===== config.mk =====
export PLATFORM = asap7
export DESIGN_NAME = multicycle_ctrl
export DESIGN_NICKNAME = d
export VERILOG_FILES = /design/src/rtl/multicycle_ctrl.sv
export SDC_FILE = /design/constraint.sdc
export NUM_CORES = 1
export LEC_CHECK = 0
export ABC_AREA = 0
export ABC_CLOCK_PERIOD_IN_PS = 210
export BUFFER_PORTS_ARGS = -buffer_cell BUFx2_ASAP7_75t_R
export CAP_MARGIN = 25
export CORE_UTILIZATION = 49
export CORNER = BC
export DETAILED_ROUTE_END_ITERATION = 10
export GPL_TIMING_DRIVEN = 0
export PLACE_DENSITY = 0.8
export SKIP_CTS_REPAIR_TIMING = 1
export SLEW_MARGIN = 25
export SYNTH_ARGS = -nofsm -noshare
export SYNTH_HDL_FRONTEND = slang
export SYNTH_SLANG_ARGS = --single-unit

===== constraint.sdc =====
# times in ps, capacitances in fF
create_clock -name clk -period 210 [get_ports clk]
set_clock_uncertainty 15 [all_clocks]
set_input_delay 42 -clock clk [delete_from_list [all_inputs] [get_ports clk]]
set_output_delay 42 -clock clk [all_outputs]
set_load 1 [all_outputs]

===== src/rtl/multicycle_ctrl.sv =====
// multicycle_ctrl -- main control FSM for a multicycle datapath.
//
// Sequences each instruction through FETCH / DECODE / execute / writeback and
// produces every datapath enable and mux select, plus the {aluop, funct_out}
// pair consumed by the ALU decoder. Memory accesses stall on mem_ready.
//
// Optional build macro: ILLEGAL_OP_TRAP_EN
//   defined   : illegal opcodes and R-type funct > 0100 trap into a sticky
//               HALT state (12) that raises `illegal` until reset.
//   undefined : illegal opcodes retire as a NOP; `illegal` is tied 0.
//
// Ports
//   clk        rising-edge clock
//   reset      asynchronous active-high reset (forces FETCH, clears op_q)
//   op, funct  instruction fields from the IR
//   mem_ready  memory completes the current read/write this cycle
//   zero       ALU zero flag (branch decision)
//   irwrite .. pcsrc   datapath enables / selects
//   aluop, funct_out   ALU decoder control
//   state      current state (debug)
//   illegal    illegal-instruction flag
module multicycle_ctrl #(
  parameter int OPW = 4,
  parameter int FW  = 4
) (
  input  logic          clk,
  input  logic          reset,
  input  logic [OPW-1:0] op,
  input  logic [FW-1:0]  funct,
  input  logic          mem_ready,
  input  logic          zero,
  output logic          irwrite,
  output logic          pcen,
  output logic          iord,
  output logic          memread,
  output logic          memwrite,
  output logic          regwrite,
  output logic          regdst,
  output logic          memtoreg,
  output logic          alusrca,
  output logic [1:0]    alusrcb,
  output logic [1:0]    pcsrc,
  output logic [1:0]    aluop,
  output logic [FW-1:0] funct_out,
  output logic [3:0]    state,
  output logic          illegal
);

  typedef enum logic [3:0] {
    S_FETCH   = 4'd0,
    S_DECODE  = 4'd1,
    S_MEMADR  = 4'd2,
    S_MEMRD   = 4'd3,
    S_MEMWB   = 4'd4,
    S_MEMWR   = 4'd5,
    S_EXECUTE = 4'd6,
    S_ALUWB   = 4'd7,
    S_BRANCH  = 4'd8,
    S_IMMEX   = 4'd9,
    S_IMMWB   = 4'd10,
    S_JUMP    = 4'd11
`ifdef ILLEGAL_OP_TRAP_EN
    ,S_HALT   = 4'd12
`endif
  } state_t;

  localparam logic [OPW-1:0] OP_RTYPE = OPW'(0);
  localparam logic [OPW-1:0] OP_LW    = OPW'(1);
  localparam logic [OPW-1:0] OP_SW    = OPW'(2);
  localparam logic [OPW-1:0] OP_BEQ   = OPW'(3);
  localparam logic [OPW-1:0] OP_ADDI  = OPW'(4);
  localparam logic [OPW-1:0] OP_SLTI  = OPW'(5);
  localparam logic [OPW-1:0] OP_J     = OPW'(6);

  localparam logic [1:0] ALU_ADD   = 2'b11;
  localparam logic [1:0] ALU_SUB   = 2'b10;
  localparam logic [1:0] ALU_SLT   = 2'b01;
  localparam logic [1:0] ALU_FUNCT = 2'b00;

  state_t         st, st_nxt;
  logic [OPW-1:0] op_q;

  always_ff @(posedge clk or posedge reset) begin
    if (reset) begin
      st   <= S_FETCH;
      op_q <= '0;
    end else begin
      st <= st_nxt;
      if (st == S_DECODE) op_q <= op;
    end
  end

  assign state = st;

  always_comb begin
    irwrite   = 1'b0;
    pcen      = 1'b0;
    iord      = 1'b0;
    memread   = 1'b0;
    memwrite  = 1'b0;
    regwrite  = 1'b0;
    regdst    = 1'b0;
    memtoreg  = 1'b0;
    alusrca   = 1'b0;
    alusrcb   = 2'b00;
    pcsrc     = 2'b00;
    aluop     = 2'b00;
    funct_out = '0;
    illegal   = 1'b0;
    st_nxt    = S_FETCH;

    case (st)
      S_FETCH: begin
        memread = 1'b1;
        alusrcb = 2'b01;
        aluop   = ALU_ADD;
        // While reset is held the state already reads FETCH; the fetch must
        // not be committed until reset has gone away.
        if (mem_ready && !reset) begin
          irwrite = 1'b1;
          pcen    = 1'b1;
          st_nxt  = S_DECODE;
        end else begin
          st_nxt  = S_FETCH;
        end
      end

      S_DECODE: begin
        alusrcb = 2'b11;
        aluop   = ALU_ADD;
        // Dispatch on the live IR field; op_q is being captured this cycle.
        case (op)
          OP_LW, OP_SW:      st_nxt = S_MEMADR;
`ifdef ILLEGAL_OP_TRAP_EN
          OP_RTYPE:          st_nxt = (funct > FW'(4)) ? S_HALT : S_EXECUTE;
`else
          OP_RTYPE:          st_nxt = S_EXECUTE;
`endif
          OP_BEQ:            st_nxt = S_BRANCH;
          OP_ADDI, OP_SLTI:  st_nxt = S_IMMEX;
          OP_J:              st_nxt = S_JUMP;
`ifdef ILLEGAL_OP_TRAP_EN
          default:           st_nxt = S_HALT;
`else
          default:           st_nxt = S_FETCH;
`endif
        endcase
      end

      S_MEMADR: begin
        alusrca = 1'b1;
        alusrcb = 2'b10;
        aluop   = ALU_ADD;
        st_nxt  = (op_q == OP_SW) ? S_MEMWR : S_MEMRD;
      end

      S_MEMRD: begin
        iord    = 1'b1;
        memread = 1'b1;
        st_nxt  = mem_ready ? S_MEMWB : S_MEMRD;
      end

      S_MEMWB: begin
        memtoreg = 1'b1;
        regwrite = 1'b1;
        st_nxt   = S_FETCH;
      end

      S_MEMWR: begin
        iord     = 1'b1;
        memwrite = 1'b1;
        st_nxt   = mem_ready ? S_FETCH : S_MEMWR;
      end

      S_EXECUTE: begin
        alusrca   = 1'b1;
        alusrcb   = 2'b00;
        aluop     = ALU_FUNCT;
        funct_out = funct;
        st_nxt    = S_ALUWB;
      end

      S_ALUWB: begin
        regdst   = 1'b1;
        regwrite = 1'b1;
        st_nxt   = S_FETCH;
      end

      S_BRANCH: begin
        alusrca = 1'b1;
        aluop   = ALU_SUB;
        pcsrc   = 2'b01;
        pcen    = zero;
        st_nxt  = S_FETCH;
      end

      S_IMMEX: begin
        alusrca = 1'b1;
        alusrcb = 2'b10;
        aluop   = (op_q == OP_SLTI) ? ALU_SLT : ALU_ADD;
        st_nxt  = S_IMMWB;
      end

      S_IMMWB: begin
        regwrite = 1'b1;
        st_nxt   = S_FETCH;
      end

      S_JUMP: begin
        pcsrc  = 2'b10;
        pcen   = 1'b1;
        st_nxt = S_FETCH;
      end

`ifdef ILLEGAL_OP_TRAP_EN
      S_HALT: begin
        illegal = 1'b1;
        st_nxt  = S_HALT;
      end
`endif

      default: st_nxt = S_FETCH;
    endcase
  end

endmodule


After elaboration in Yosys (flattened, before gate mapping). Index checks and enable logic that the tools add are counted.

Flip-flop bits (word level): 8. Logic and storage cells: 54. Output and inout port bits: 24. Input bits: 12.

Eq/ne operators: 19. Reduce and logical (&&, ||, !) cells: 12. Mux-type cells: 21.

Operator list (number): $eq 4x3->1 const B (8); $pmux 4 s7 (1); $eq 4x2->1 const B (5); $pmux 4 s5 (1); $eq 4x4->1 const B (4); $pmux 2 s3 (2); $mux 1 (10); $reduce_or 2->1 (5); $mux 3 (3); $eq 4x1->1 const B (2); $logic_not 4->1 (2); $reduce_or 3->1 (2); $mux 4 (1); $pmux 2 s2 (1); $reduce_or 4->1 (1); $pmux 1 s3 (1); $mux 2 (1); $logic_and 1x1->1 (1); $logic_not 1->1 (1).

Depth between registers and ports, before layout. Gate-level depths: netlist of run 1.

Word-level depth: 4. Gate-level depth with buffers: 6. Gate-level depth less buffers: 4.

Least setup slack after synthesis of run 1. Ideal clock, no wire load.

Kind: register to output. Start point: register st[3], in the netlist state[3]. End point: output funct_out[0]. Required time: 153.0 ps. Buffers on the path: 2. Cell stages (with the launch flop): 5. Slack: 29.4 ps. Arrival time: 123.6 ps. Cell sequence: DFFASRHQNx1 > BUFx6f > BUFx2 > AND4x1 > AND2x2.

Word-level cells in the longest chain between the ends: 2.

Ends and longest elaborated chain: from (decl) (RTL line 80) `state_t st, st_nxt;`; from (signal assigned) (RTL line 88) `st <= st_nxt;`; $eq 4x3->1 (RTL line 112) `case (st)`; $mux 4 (RTL line 112); to (decl) (RTL line 44) `output logic [FW-1:0] funct_out,`.

No other way between the ends.

Final worst setup path of run 1.
Start point: register st[1], in the netlist state[1]. End point: output regwrite.

Word-level cells in the longest chain between the ends: 3. Elaborated cells on any way between the ends: 5. Those cells by class: 3 x eq/ne; 1 x mux; 1 x reduce/logical.

Ends and longest elaborated chain: $eq 4x3->1 or $eq 4x4->1 (tied branches) (RTL line 112); $reduce_or 3->1 (no source line) (*); $mux 1 (*) (RTL line 112); to (decl) (RTL line 37) `output logic regwrite,`.

Mark *: on every way between the ends. The rest lies on a longest branch, timed or not.

==> results.py, run 1 <==
metrics = {
    "sta": {
        "slew_headroom_pct": 81.4,
        "min_period_ps": 222,
        "rsz0062_at_grt": "true",
        "finalSetupViolCount": 12,
        "worst_slew_pin_slew_ps": 59.6,
        "fmax_mhz": 4500,
        "hold_violations": 0,
        "tns_ps": -96.4,
        "maxSlewViolCount": 0,
        "finalCritPeriodShare_pct": 106,
        "worst_slack_ps": -12.5,
    },
    "final_layout": {
        "fin_area_um2": 17.3,
        "final_cells": 185,
        "syn2layout_area_growth_pct": 48.2,
        "fillCellCount": 113,
        "regArea_um2": 3.03,
        "fin_util_pct": 78.3,
        "layout-drive-gt1-share_pct": 59.6,
        "antenna_cells": 0,
        "num-nets-final": 165,
        "multiInputGateArea_um2": 6.85,
    },
    "global_route": {
        "use_m2_pct": 14.0,
        "grt_pass1_wl_um": 424,
        "grt_usage_pct": 6.81,
        "grt_max_degree": 11,
        "top_usage_layer": "M2",
        "grt_overflow": 0,
        "grt_util_m4_pct": 3.00,
        "use_m3_pct": 12.9,
        "grt_pass1_vias": 993,
    },
    "worst_setup_path": {
        "start_kind": "flip-flop",
        "timing.rr.start": "state[0]$_DFF_PP0_",
        "worstReg2RegEnd": "state[1]$_DFF_PP0_",
        "regToRegSetupSlack_ps": 19,
        "end_kind": "output pin",
        "cp_max_fo": 8,
        "arrival_ps": 165,
        "crit_type": "reg -> out",
        "cp.required_ps": 153,
        "r2r_cells": 7,
    },
    "power": {
        "finalPower_mw": 0.667,
        "power_density_nw_per_um2": 38600,
        "ir_drop_uv": 12900,
        "p_leak_nw": 12.3,
    },
    "drt": {
        "routedLengthm2_um": 104,
        "wl_m4_um": 29,
        "post-route-drc-count": 0,
        "ant_nets": 0,
        "viasPerCell": 6.22,
        "wirelength_um": 303,
        "vias": 1151,
        "first_iter_violations": 35,
        "first_pass_iters": 3,
        "wl_per_cell_um": 1.64,
        "dr_wl_m3_um": 149,
    },
    "clock_tree": {
        "clock_sinks": 8,
        "cts_tree": "built",
        "clkTransAtPathRegs_ps": 11,
        "root_buffer": "BUFx2",
        "cts_buffer_depth": 2,
        "clock_latency_ps": 28,
        "cts_buffers": 3,
        "htreeDepth": 1,
    },
    "floorplanning": {
        "die_x_um": 6.88,
        "die_area_um2": 47.3,
        "start_util_pct": 52.8,
        "fp.dieH_um": 6.88,
        "row_count": 17,
        "core-area_um2": 22.1,
        "top_level_ports": 36,
    },
    "yosys": {
        "synthArstFlopShare_pct": 100,
        "avgSynthCellArea_um2": 0.121,
        "synth_cell_types": 32,
        "yosysWarnings": 1,
        "ys_seq_area_share_pct": 26.0,
        "syn-cell-area_um2": 11.6,
        "dominantRegCellSynth": "DFFASRHQNx1",
        "ys_ff_latch": 8,
        "synth_top_cell_by_area": "DFFASRHQNx1",
        "synthCells": 96,
        "synth_top_cells_by_area": "DFFASRHQNx1, AND2x2, AND3x1, BUFx6f, AO32x1",
        "synth_top_area_share_pct": 26.0,
    },
    "hold_path": {
        "hold_class": "in -> async",
    },
    "placed_design": {
        "port_buffers": 34,
        "placed_cell_area_um2": 15.4,
        "dp_cells": 171,
        "place_congestion": 0.494,
        "hpwl_um": 210,
    },
    "run": {
        "drv_cap": 0,
    },
    "run_status": {
        "violations": "negative setup slack",
        "outcome": "finished, violations left",
    },
}
cells by family (layout without fill, tap and decap cells):
logic type | after synthesis | in the layout | share of synthesized area, %
xor gates and xnor gates | 3 | 3 | 4.13
AOI/OAI and AO/OA | 20 | 20 | 18.9
DFF | 8 | 8 | 26.0
and+or+nand+nor | 40 | 40 | 33.5
other | 2 | 9 | 0.751
adders and majority gates | 1 | 1 | 1.13
buffers and inverters | 22 | 70 | 15.5
metrics by stage:
stage | hold WS, ps | worst slack, ps
finish | 10.9 | -12.5
global route | 11.6 | -16.2
CTS | 11.0 | -20.2
detailed placement | 30.9 | 9.93
global placement | 29.2 | 12.2
floorplan | 24.1 | 29.4
how the worst max path moves through the flow:
stage	slack (ps)	startpoint	endpoint
floorplan	29	state[3]$_DFF_PP0_	funct_out[0]
global placement	12	state[3]$_DFF_PP0_	funct_out[1]
detailed placement	10	state[3]$_DFF_PP0_	funct_out[0]
CTS	-20	state[3]$_DFF_PP0_	funct_out[0]
global route	-16	state[1]$_DFF_PP0_	regwrite
finish	-12	state[1]$_DFF_PP0_	regwrite
cell type report:
type | count | share of cell area, %
multi-input cells | 64 | 39.7
repair buffers | 45 | 20.9
flip-flops and latches | 8 | 17.6
plain buffers | 10 | 8.53
well taps | 34 | 5.74
inverters | 12 | 3.97
tie cells | 9 | 2.28
clock buffers | 3 | 1.27
sequential cells by signal, summed over array words and instances (netlist names):
signal / flops
state: 4
op_q: 4
power breakdown:
part           switching [mW]  total, mW  leakage (nW)  internal [mW]
Combinational           0.213      0.515          11.3          0.302
Sequential             0.0222      0.114         0.921         0.0916
Clock                  0.0186     0.0377         0.130         0.0191
worst max-delay path, stage by stage (launching register included):
cell         delay, ps
DFFASRHQNx1         42
BUFx6f              18
XNOR2x2             27
AND2x2              14
AO32x1              21
BUFx3               13
synthesized netlist by cell type, types with 2 or more instances:
library cell and number:
INVx1 8, BUFx2 2, AO32x1 5, INVx3 2, AND2x2 11, DFFASRHQNx1 8
XNOR2x2 2, NOR2x1 3, OA211x2 2, OR4x1 3, AND4x1 3, AND3x1 11
OA21x2 5, BUFx3 3, NAND2x1 4, BUFx6f 5, AO21x1 4
placed cells by master, fill, tap and decap left out, types with 3 or more instances in the layout:
master and n:
AND4x1 3, AO21x1 4, AND2x4 3, DFFASRHQNx1 8, AO32x1 5, AND3x1 10, INVx3 3, NOR2x1 3
BUFx2 33, AND2x2 9, BUFx6f 8, TIEHIx1 8, NAND2x1 4, OR4x1 3, BUFx3 13, OA21x2 5
INVx1 8
per-layer routing:
layer | share of wire (%) | vias up
M7 | 0 | -
M6 | 0 | 0
M5 | 6.6 | 0
M4 | 9.6 | 29
M3 | 49 | 92
M2 | 34 | 596
M1 | - | 434
(Power assumes the default switching activity.)
==> run 2: changes to the inputs <==
--- a/config.mk
+++ b/config.mk
@@ -5,15 +5,15 @@
 export SDC_FILE = /design/constraint.sdc
 export NUM_CORES = 1
 export LEC_CHECK = 0
-export ABC_AREA = 0
+export ABC_AREA = 1
 export ABC_CLOCK_PERIOD_IN_PS = 210
 export BUFFER_PORTS_ARGS = -buffer_cell BUFx2_ASAP7_75t_R
 export CAP_MARGIN = 25
-export CORE_UTILIZATION = 49
+export CORE_UTILIZATION = 50
 export CORNER = BC
 export DETAILED_ROUTE_END_ITERATION = 10
 export GPL_TIMING_DRIVEN = 0
-export PLACE_DENSITY = 0.8
+export PLACE_DENSITY = 0.81
 export SKIP_CTS_REPAIR_TIMING = 1
 export SLEW_MARGIN = 25
 export SYNTH_ARGS = -nofsm -noshare
==> results.py, run 2 <==
metrics = {
    "worst_setup_path": {
        "arrival_ps": 176,
        "cp.required_ps": 153,
        "regToRegSetupSlack_ps": 12,
        "crit_type": "reg -> out",
        "r2r_cells": 9,
        "start_kind": "flip-flop",
        "worst_path_largest_cell_delay_ps": 42,
        "timing.rr.start": "state[2]$_DFF_PP0_",
        "end_kind": "output pin",
        "cp_max_fo": 6,
        "cpLargestDelayFamily": "simple AND/OR/NAND/NOR gates",
        "crit_chain": "BUFx6f > AND2x2 > NAND2x1 > INVx1 > OR4x1 > BUFx3",
        "worstReg2RegEnd": "state[2]$_DFF_PP0_",
        "crit_buf_inv": 3,
        "critPathSlowestCell": "DFFASRHQNx1",
    },
    "clock_tree": {
        "cts_buffers": 3,
        "clock_sinks": 8,
        "htreeDepth": 1,
        "clkTransAtPathRegs_ps": 11,
        "cts_buffer_depth": 2,
        "root_buffer": "BUFx2",
        "clock_latency_ps": 27,
        "cts_tree": "built",
    },
    "sta": {
        "rsz0062_at_grt": "true",
        "finalSetupViolCount": 12,
        "hold_violations": 0,
        "slew_headroom_pct": 84.5,
        "hold_slack_ps": 11.0,
        "min_period_ps": 233,
        "finalCritPeriodShare_pct": 111,
        "worst_slew_pin_slew_ps": 49.6,
        "maxSlewViolCount": 0,
        "fmax_mhz": 4290,
        "worst_slack_ps": -23.4,
    },
    "floorplanning": {
        "fp.dieH_um": 7.00,
        "die_x_um": 7.00,
        "top_level_ports": 36,
        "start_util_pct": 51.8,
        "row_count": 18,
        "die_area_um2": 49.0,
        "core-area_um2": 24.1,
    },
    "drt": {
        "first_pass_iters": 2,
        "vias": 1146,
        "wirelength_um": 308,
        "ant_nets": 0,
        "wl_m4_um": 24,
        "post-route-drc-count": 0,
        "wl_per_cell_um": 1.51,
        "routedLengthm2_um": 101,
        "first_iter_violations": 13,
        "dr_wl_m3_um": 167,
        "viasPerCell": 5.62,
    },
    "final_layout": {
        "layout-drive-gt1-share_pct": 49.4,
        "fillCellCount": 117,
        "num-nets-final": 182,
        "antenna_cells": 0,
        "final_cell_mix": "BUFx2, BUFx3, NOR2x1, NOR2x2, NAND2x1",
        "regArea_um2": 3.03,
        "multiInputGateArea_um2": 8.62,
        "fin_util_pct": 78.3,
        "syn2layout_area_growth_pct": 51.3,
        "mostFrequentLayoutCell": "BUFx2",
    },
    "yosys": {
        "yosysWarnings": 1,
        "ys_ff_latch": 8,
        "avgSynthCellArea_um2": 0.118,
        "synth_top_cell_by_area": "DFFASRHQNx1",
        "synth_cell_types": 24,
        "synthArstFlopShare_pct": 100,
        "synth_top_area_share_pct": 24.3,
        "ys_seq_area_share_pct": 24.3,
        "ys_top_cells_by_count": "NOR2x1, NAND2x1, AO21x1, INVx1, DFFASRHQNx1",
        "syn-cell-area_um2": 12.5,
        "synthMostInstantiatedCell": "NOR2x1",
        "dominantRegCellSynth": "DFFASRHQNx1",
        "synthCells": 106,
        "synth_top_cells_by_area": "DFFASRHQNx1, NOR2x1, NAND2x1, NOR2x2, AO21x1",
    },
    "power": {
        "ir_drop_uv": 12500,
        "finalPower_mw": 0.555,
        "p_leak_nw": 12.2,
        "power_density_nw_per_um2": 29400,
    },
    "global_route": {
        "use_m2_pct": 13.5,
        "grt_util_m4_pct": 2.61,
        "grt_pass1_wl_um": 432,
        "top_usage_layer": "M3",
        "grt_overflow": 0,
        "grt_max_degree": 10,
        "grt_usage_pct": 6.72,
        "grt_pass1_vias": 1016,
        "use_m3_pct": 14.3,
    },
    "run_status": {
        "outcome": "finished, violations left",
        "violations": "negative setup slack",
    },
    "hold_path": {
        "hold_class": "in -> async",
    },
    "placed_design": {
        "port_buffers": 34,
        "hpwl_um": 220,
        "place_congestion": 0.479,
    },
    "run": {
        "drv_cap": 0,
    },
}
-- run 2: cell count changes after synthesis, sizes merged, moves of 3 or more --
cell / before / now
AND3: 11 / 5
NAND2: 4 / 18
BUF: 10 / 2
AOI21: 1 / 6
AO21: 5 / 9
INV: 12 / 15
AO32: 5 / 0
OA21: 5 / 1
NAND3: 0 / 3
AND4: 4 / 1
NOR2: 3 / 29
AND2: 12 / 1
-- run 2: report_power, final --
part           internal (mW)  leakage (nW)  switching (mW)
logic                  0.191          11.1           0.223
clock network         0.0191         0.130          0.0182
registers             0.0835         0.894          0.0206
-- run 2: worst max-delay path by stage --
stage / startpoint / end / slack [ps] / cells past startpoint
after CTS: state[2]$_DFF_PP0_ / alusrca / -46 / 5
final: state[3]$_DFF_PP0_ / alusrca / -23 / 6
after detailed placement: state[2]$_DFF_PP0_ / alusrca / -15 / 5
after global routing: state[3]$_DFF_PP0_ / alusrca / -27 / 6
after global placement: state[2]$_DFF_PP0_ / alusrca / -14 / 5
after floorplan: state[2]$_DFF_PP0_ / alusrca / 7 / 4
-- run 2: per-layer routing --
layer | vias up | share of wire, %
M7 | - | 0
M6 | 0 | 0
M5 | 0 | 4.9
M4 | 30 | 7.8
M3 | 79 | 54
M2 | 589 | 33
M1 | 448 | -
-- run 2: layout make-up --
class	count	area share, %
Buffer	2	1.16
Inverter	15	4.86
Tie cell	9	2.08
Tap cell	36	5.55
Sequential cell	8	16.0
Timing Repair Buffer	52	23.6
Clock buffer	3	1.16
Multi-Input combinational cell	79	45.6
-- run 2: kinds of logic (layout without fill, tap and decap cells) --
logic type | count (synthesis) | in the layout | share of synthesized area, %
AO/OA/AOI/OAI | 18 | 18 | 14.6
buffers and inverters | 17 | 72 | 8.87
flip-flops | 8 | 8 | 24.3
other | 2 | 9 | 0.700
AND/OR/NAND/NOR | 61 | 61 | 51.6
-- run 2: per-stage QoR --
step	cell area, um2	setup TNS, ps	cells	worst slack, ps
CTS	16.5	-393	186	-46.1
floorplan	12.8	0	113	7.22
global placement	16.3	-33.8	183	-14.1
global route	18.9	-180	204	-26.7
detailed placement	16.3	-43.6	183	-15.1
finish	18.9	-120	204	-23.4
-- run 2: worst register-to-register path, stage delays in order, from the launching register on --
cell	delay, ps
DFFASRHQNx1	49
BUFx3	19
NAND2x2	10
BUFx3	17
BUFx3	16
NOR2x2	21
INVx4	10
NOR2x2	10
NOR2x2	9
NAND2x2	9
==> run 3: changes to the inputs <==
--- a/config.mk
+++ b/config.mk
@@ -6,14 +6,15 @@
 export NUM_CORES = 1
 export LEC_CHECK = 0
 export ABC_AREA = 1
-export ABC_CLOCK_PERIOD_IN_PS = 210
+export ABC_CLOCK_PERIOD_IN_PS = 280
 export BUFFER_PORTS_ARGS = -buffer_cell BUFx2_ASAP7_75t_R
 export CAP_MARGIN = 25
-export CORE_UTILIZATION = 50
+export CORE_UTILIZATION = 54
 export CORNER = BC
 export DETAILED_ROUTE_END_ITERATION = 10
 export GPL_TIMING_DRIVEN = 0
-export PLACE_DENSITY = 0.81
+export PLACE_DENSITY = 0.86
+export SETUP_SLACK_MARGIN = 20.0
 export SKIP_CTS_REPAIR_TIMING = 1
 export SLEW_MARGIN = 25
 export SYNTH_ARGS = -nofsm -noshare
==> constraint.sdc (replaced) <==
# times in ps, capacitances in fF
create_clock -name clk -period 280 [get_ports clk]
set_clock_uncertainty 15 [all_clocks]
set_input_delay 56 -clock clk [delete_from_list [all_inputs] [get_ports clk]]
set_output_delay 56 -clock clk [all_outputs]
set_load 5 [all_outputs]
==> results.py, run 3 (synthesis gave the netlist of run 2 again) <==
metrics = {
    "sta": {
        "worst_slew_pin_slew_ps": 50.3,
        "finalSetupViolCount": 0,
        "worst_slack_ps": 23.8,
        "rsz0062_at_grt": "false",
        "finalCritPeriodShare_pct": 91.5,
        "tns_ps": 0,
        "maxSlewViolCount": 0,
        "min_period_ps": 256,
        "fmax_mhz": 3900,
        "slew_headroom_pct": 84.3,
        "hold_violations": 0,
    },
    "worst_setup_path": {
        "critPathSlowestCell": "DFFASRHQNx1",
        "start_kind": "flip-flop",
        "end_kind": "output pin",
        "crit_chain": "BUFx6f > INVx4 > NOR2x1 > NAND2x2 > INVx1 > OR4x1 > BUFx2",
        "cp_max_fo": 5,
        "worstReg2RegEnd": "state[2]$_DFF_PP0_",
        "arrival_ps": 185,
        "crit_type": "reg -> out",
        "worst_path_largest_cell_delay_ps": 42,
        "timing.rr.start": "state[0]$_DFF_PP0_",
        "regToRegSetupSlack_ps": 104,
        "r2r_cells": 8,
        "cp.required_ps": 209,
    },
    "drt": {
        "first_pass_iters": 2,
        "routedLengthm2_um": 86,
        "dr_wl_m3_um": 139,
        "wl_per_cell_um": 1.45,
        "ant_nets": 0,
        "wirelength_um": 276,
        "post-route-drc-count": 0,
        "viasPerCell": 5.77,
        "vias": 1097,
        "wl_m4_um": 30,
        "first_iter_violations": 23,
    },
    "floorplanning": {
        "top_level_ports": 36,
        "fp.dieH_um": 6.81,
        "die_x_um": 6.81,
        "row_count": 17,
        "core-area_um2": 21.8,
        "start_util_pct": 57.3,
        "die_area_um2": 46.4,
    },
    "final_layout": {
        "layout-drive-gt1-share_pct": 42.3,
        "mostFrequentLayoutCell": "BUFx2",
        "final_cells": 190,
        "syn2layout_area_growth_pct": 38.0,
        "antenna_cells": 0,
        "fillCellCount": 106,
        "num-nets-final": 170,
        "final_cell_mix": "BUFx2, NOR2x1, NAND2x1, AO21x1, INVx1",
    },
    "power": {
        "ir_drop_uv": 7450,
        "power_density_nw_per_um2": 24000,
        "p_leak_nw": 10.3,
    },
    "run_status": {
        "outcome": "finished clean",
    },
    "global_route": {
        "grt_pass1_wl_um": 416,
        "grt_pass1_vias": 1013,
        "grt_max_degree": 10,
        "grt_usage_pct": 7.28,
        "grt_overflow": 0,
    },
    "placed_design": {
        "port_buffers": 34,
        "hpwl_um": 231,
        "dp_cells": 181,
        "place_ws_ps": 35.4,
        "place_congestion": 0.492,
    },
    "clock_tree": {
        "cts_buffers": 3,
        "htreeDepth": 1,
        "cts_tree": "built",
        "root_buffer": "BUFx2",
        "cts_buffer_depth": 2,
        "clock_sinks": 8,
        "clock_latency_ps": 27,
        "clkTransAtPathRegs_ps": 11,
    },
    "run": {
        "drv_cap": 0,
    },
    "hold_path": {
        "hold_class": "in -> async",
    },
}
[run 3: metal layers]
metal,global-route usage [%],share of wire (%)
M2,13.7,31
M3,15.2,50
M4,3.34,11
M5,3.32,6.9
M6,0,0
M7,0,0
[run 3: worst max path at each step]
stage                             from      end  slack, ps  depth (start not counted)
floorplan           state[3]$_DFF_PP0_  alusrca         46                          4
global placement    state[2]$_DFF_PP0_  alusrca         36                          5
detailed placement  state[2]$_DFF_PP0_  alusrca         35                          5
CTS                 state[2]$_DFF_PP0_  alusrca          5                          5
global route        state[0]$_DFF_PP0_  alusrca         20                          7
finish              state[0]$_DFF_PP0_  alusrca         24                          7
[run 3: worst max-delay path: cells and delay by family, from the launching register on]
kind	cells	cell delay [ps]
flops	1	42
buf+inv	4	56
simple gates	3	57
[run 3: cell type report]
| type | count | area, um2 | area share [%] |
|---|---|---|---|
| plain buffers | 2 | 0.219 | 1.27 |
| clock buffers | 3 | 0.219 | 1.27 |
| inverters | 15 | 0.889 | 5.16 |
| multi-input cells | 79 | 8.33 | 48.3 |
| flip-flops and latches | 8 | 3.03 | 17.6 |
| well taps | 34 | 0.991 | 5.75 |
| tie cells | 9 | 0.394 | 2.28 |
| repair buffers | 40 | 3.18 | 18.4 |
[run 3: through the flow]
step / hold WS [ps] / instance area [um2] / util, % / total power, mW
floorplan: 26.1 / 12.8 / - / 0.311
global placement: 28.0 / 16.3 / 74.6 / 0.367
detailed placement: 28.6 / 16.3 / 74.6 / 0.370
CTS: 24.8 / 16.5 / 75.6 / 0.398
global route: 25.3 / 17.2 / 79.1 / 0.425
finish: 24.6 / 17.2 / 79.1 / 0.415
[run 3: power breakdown]
part | total [mW] | leakage [nW] | internal [mW] | switching (mW)
registers | 0.0776 | 0.894 | 0.0626 | 0.0150
clock network | 0.0281 | 0.130 | 0.0143 | 0.0138
logic | 0.309 | 9.31 | 0.109 | 0.200
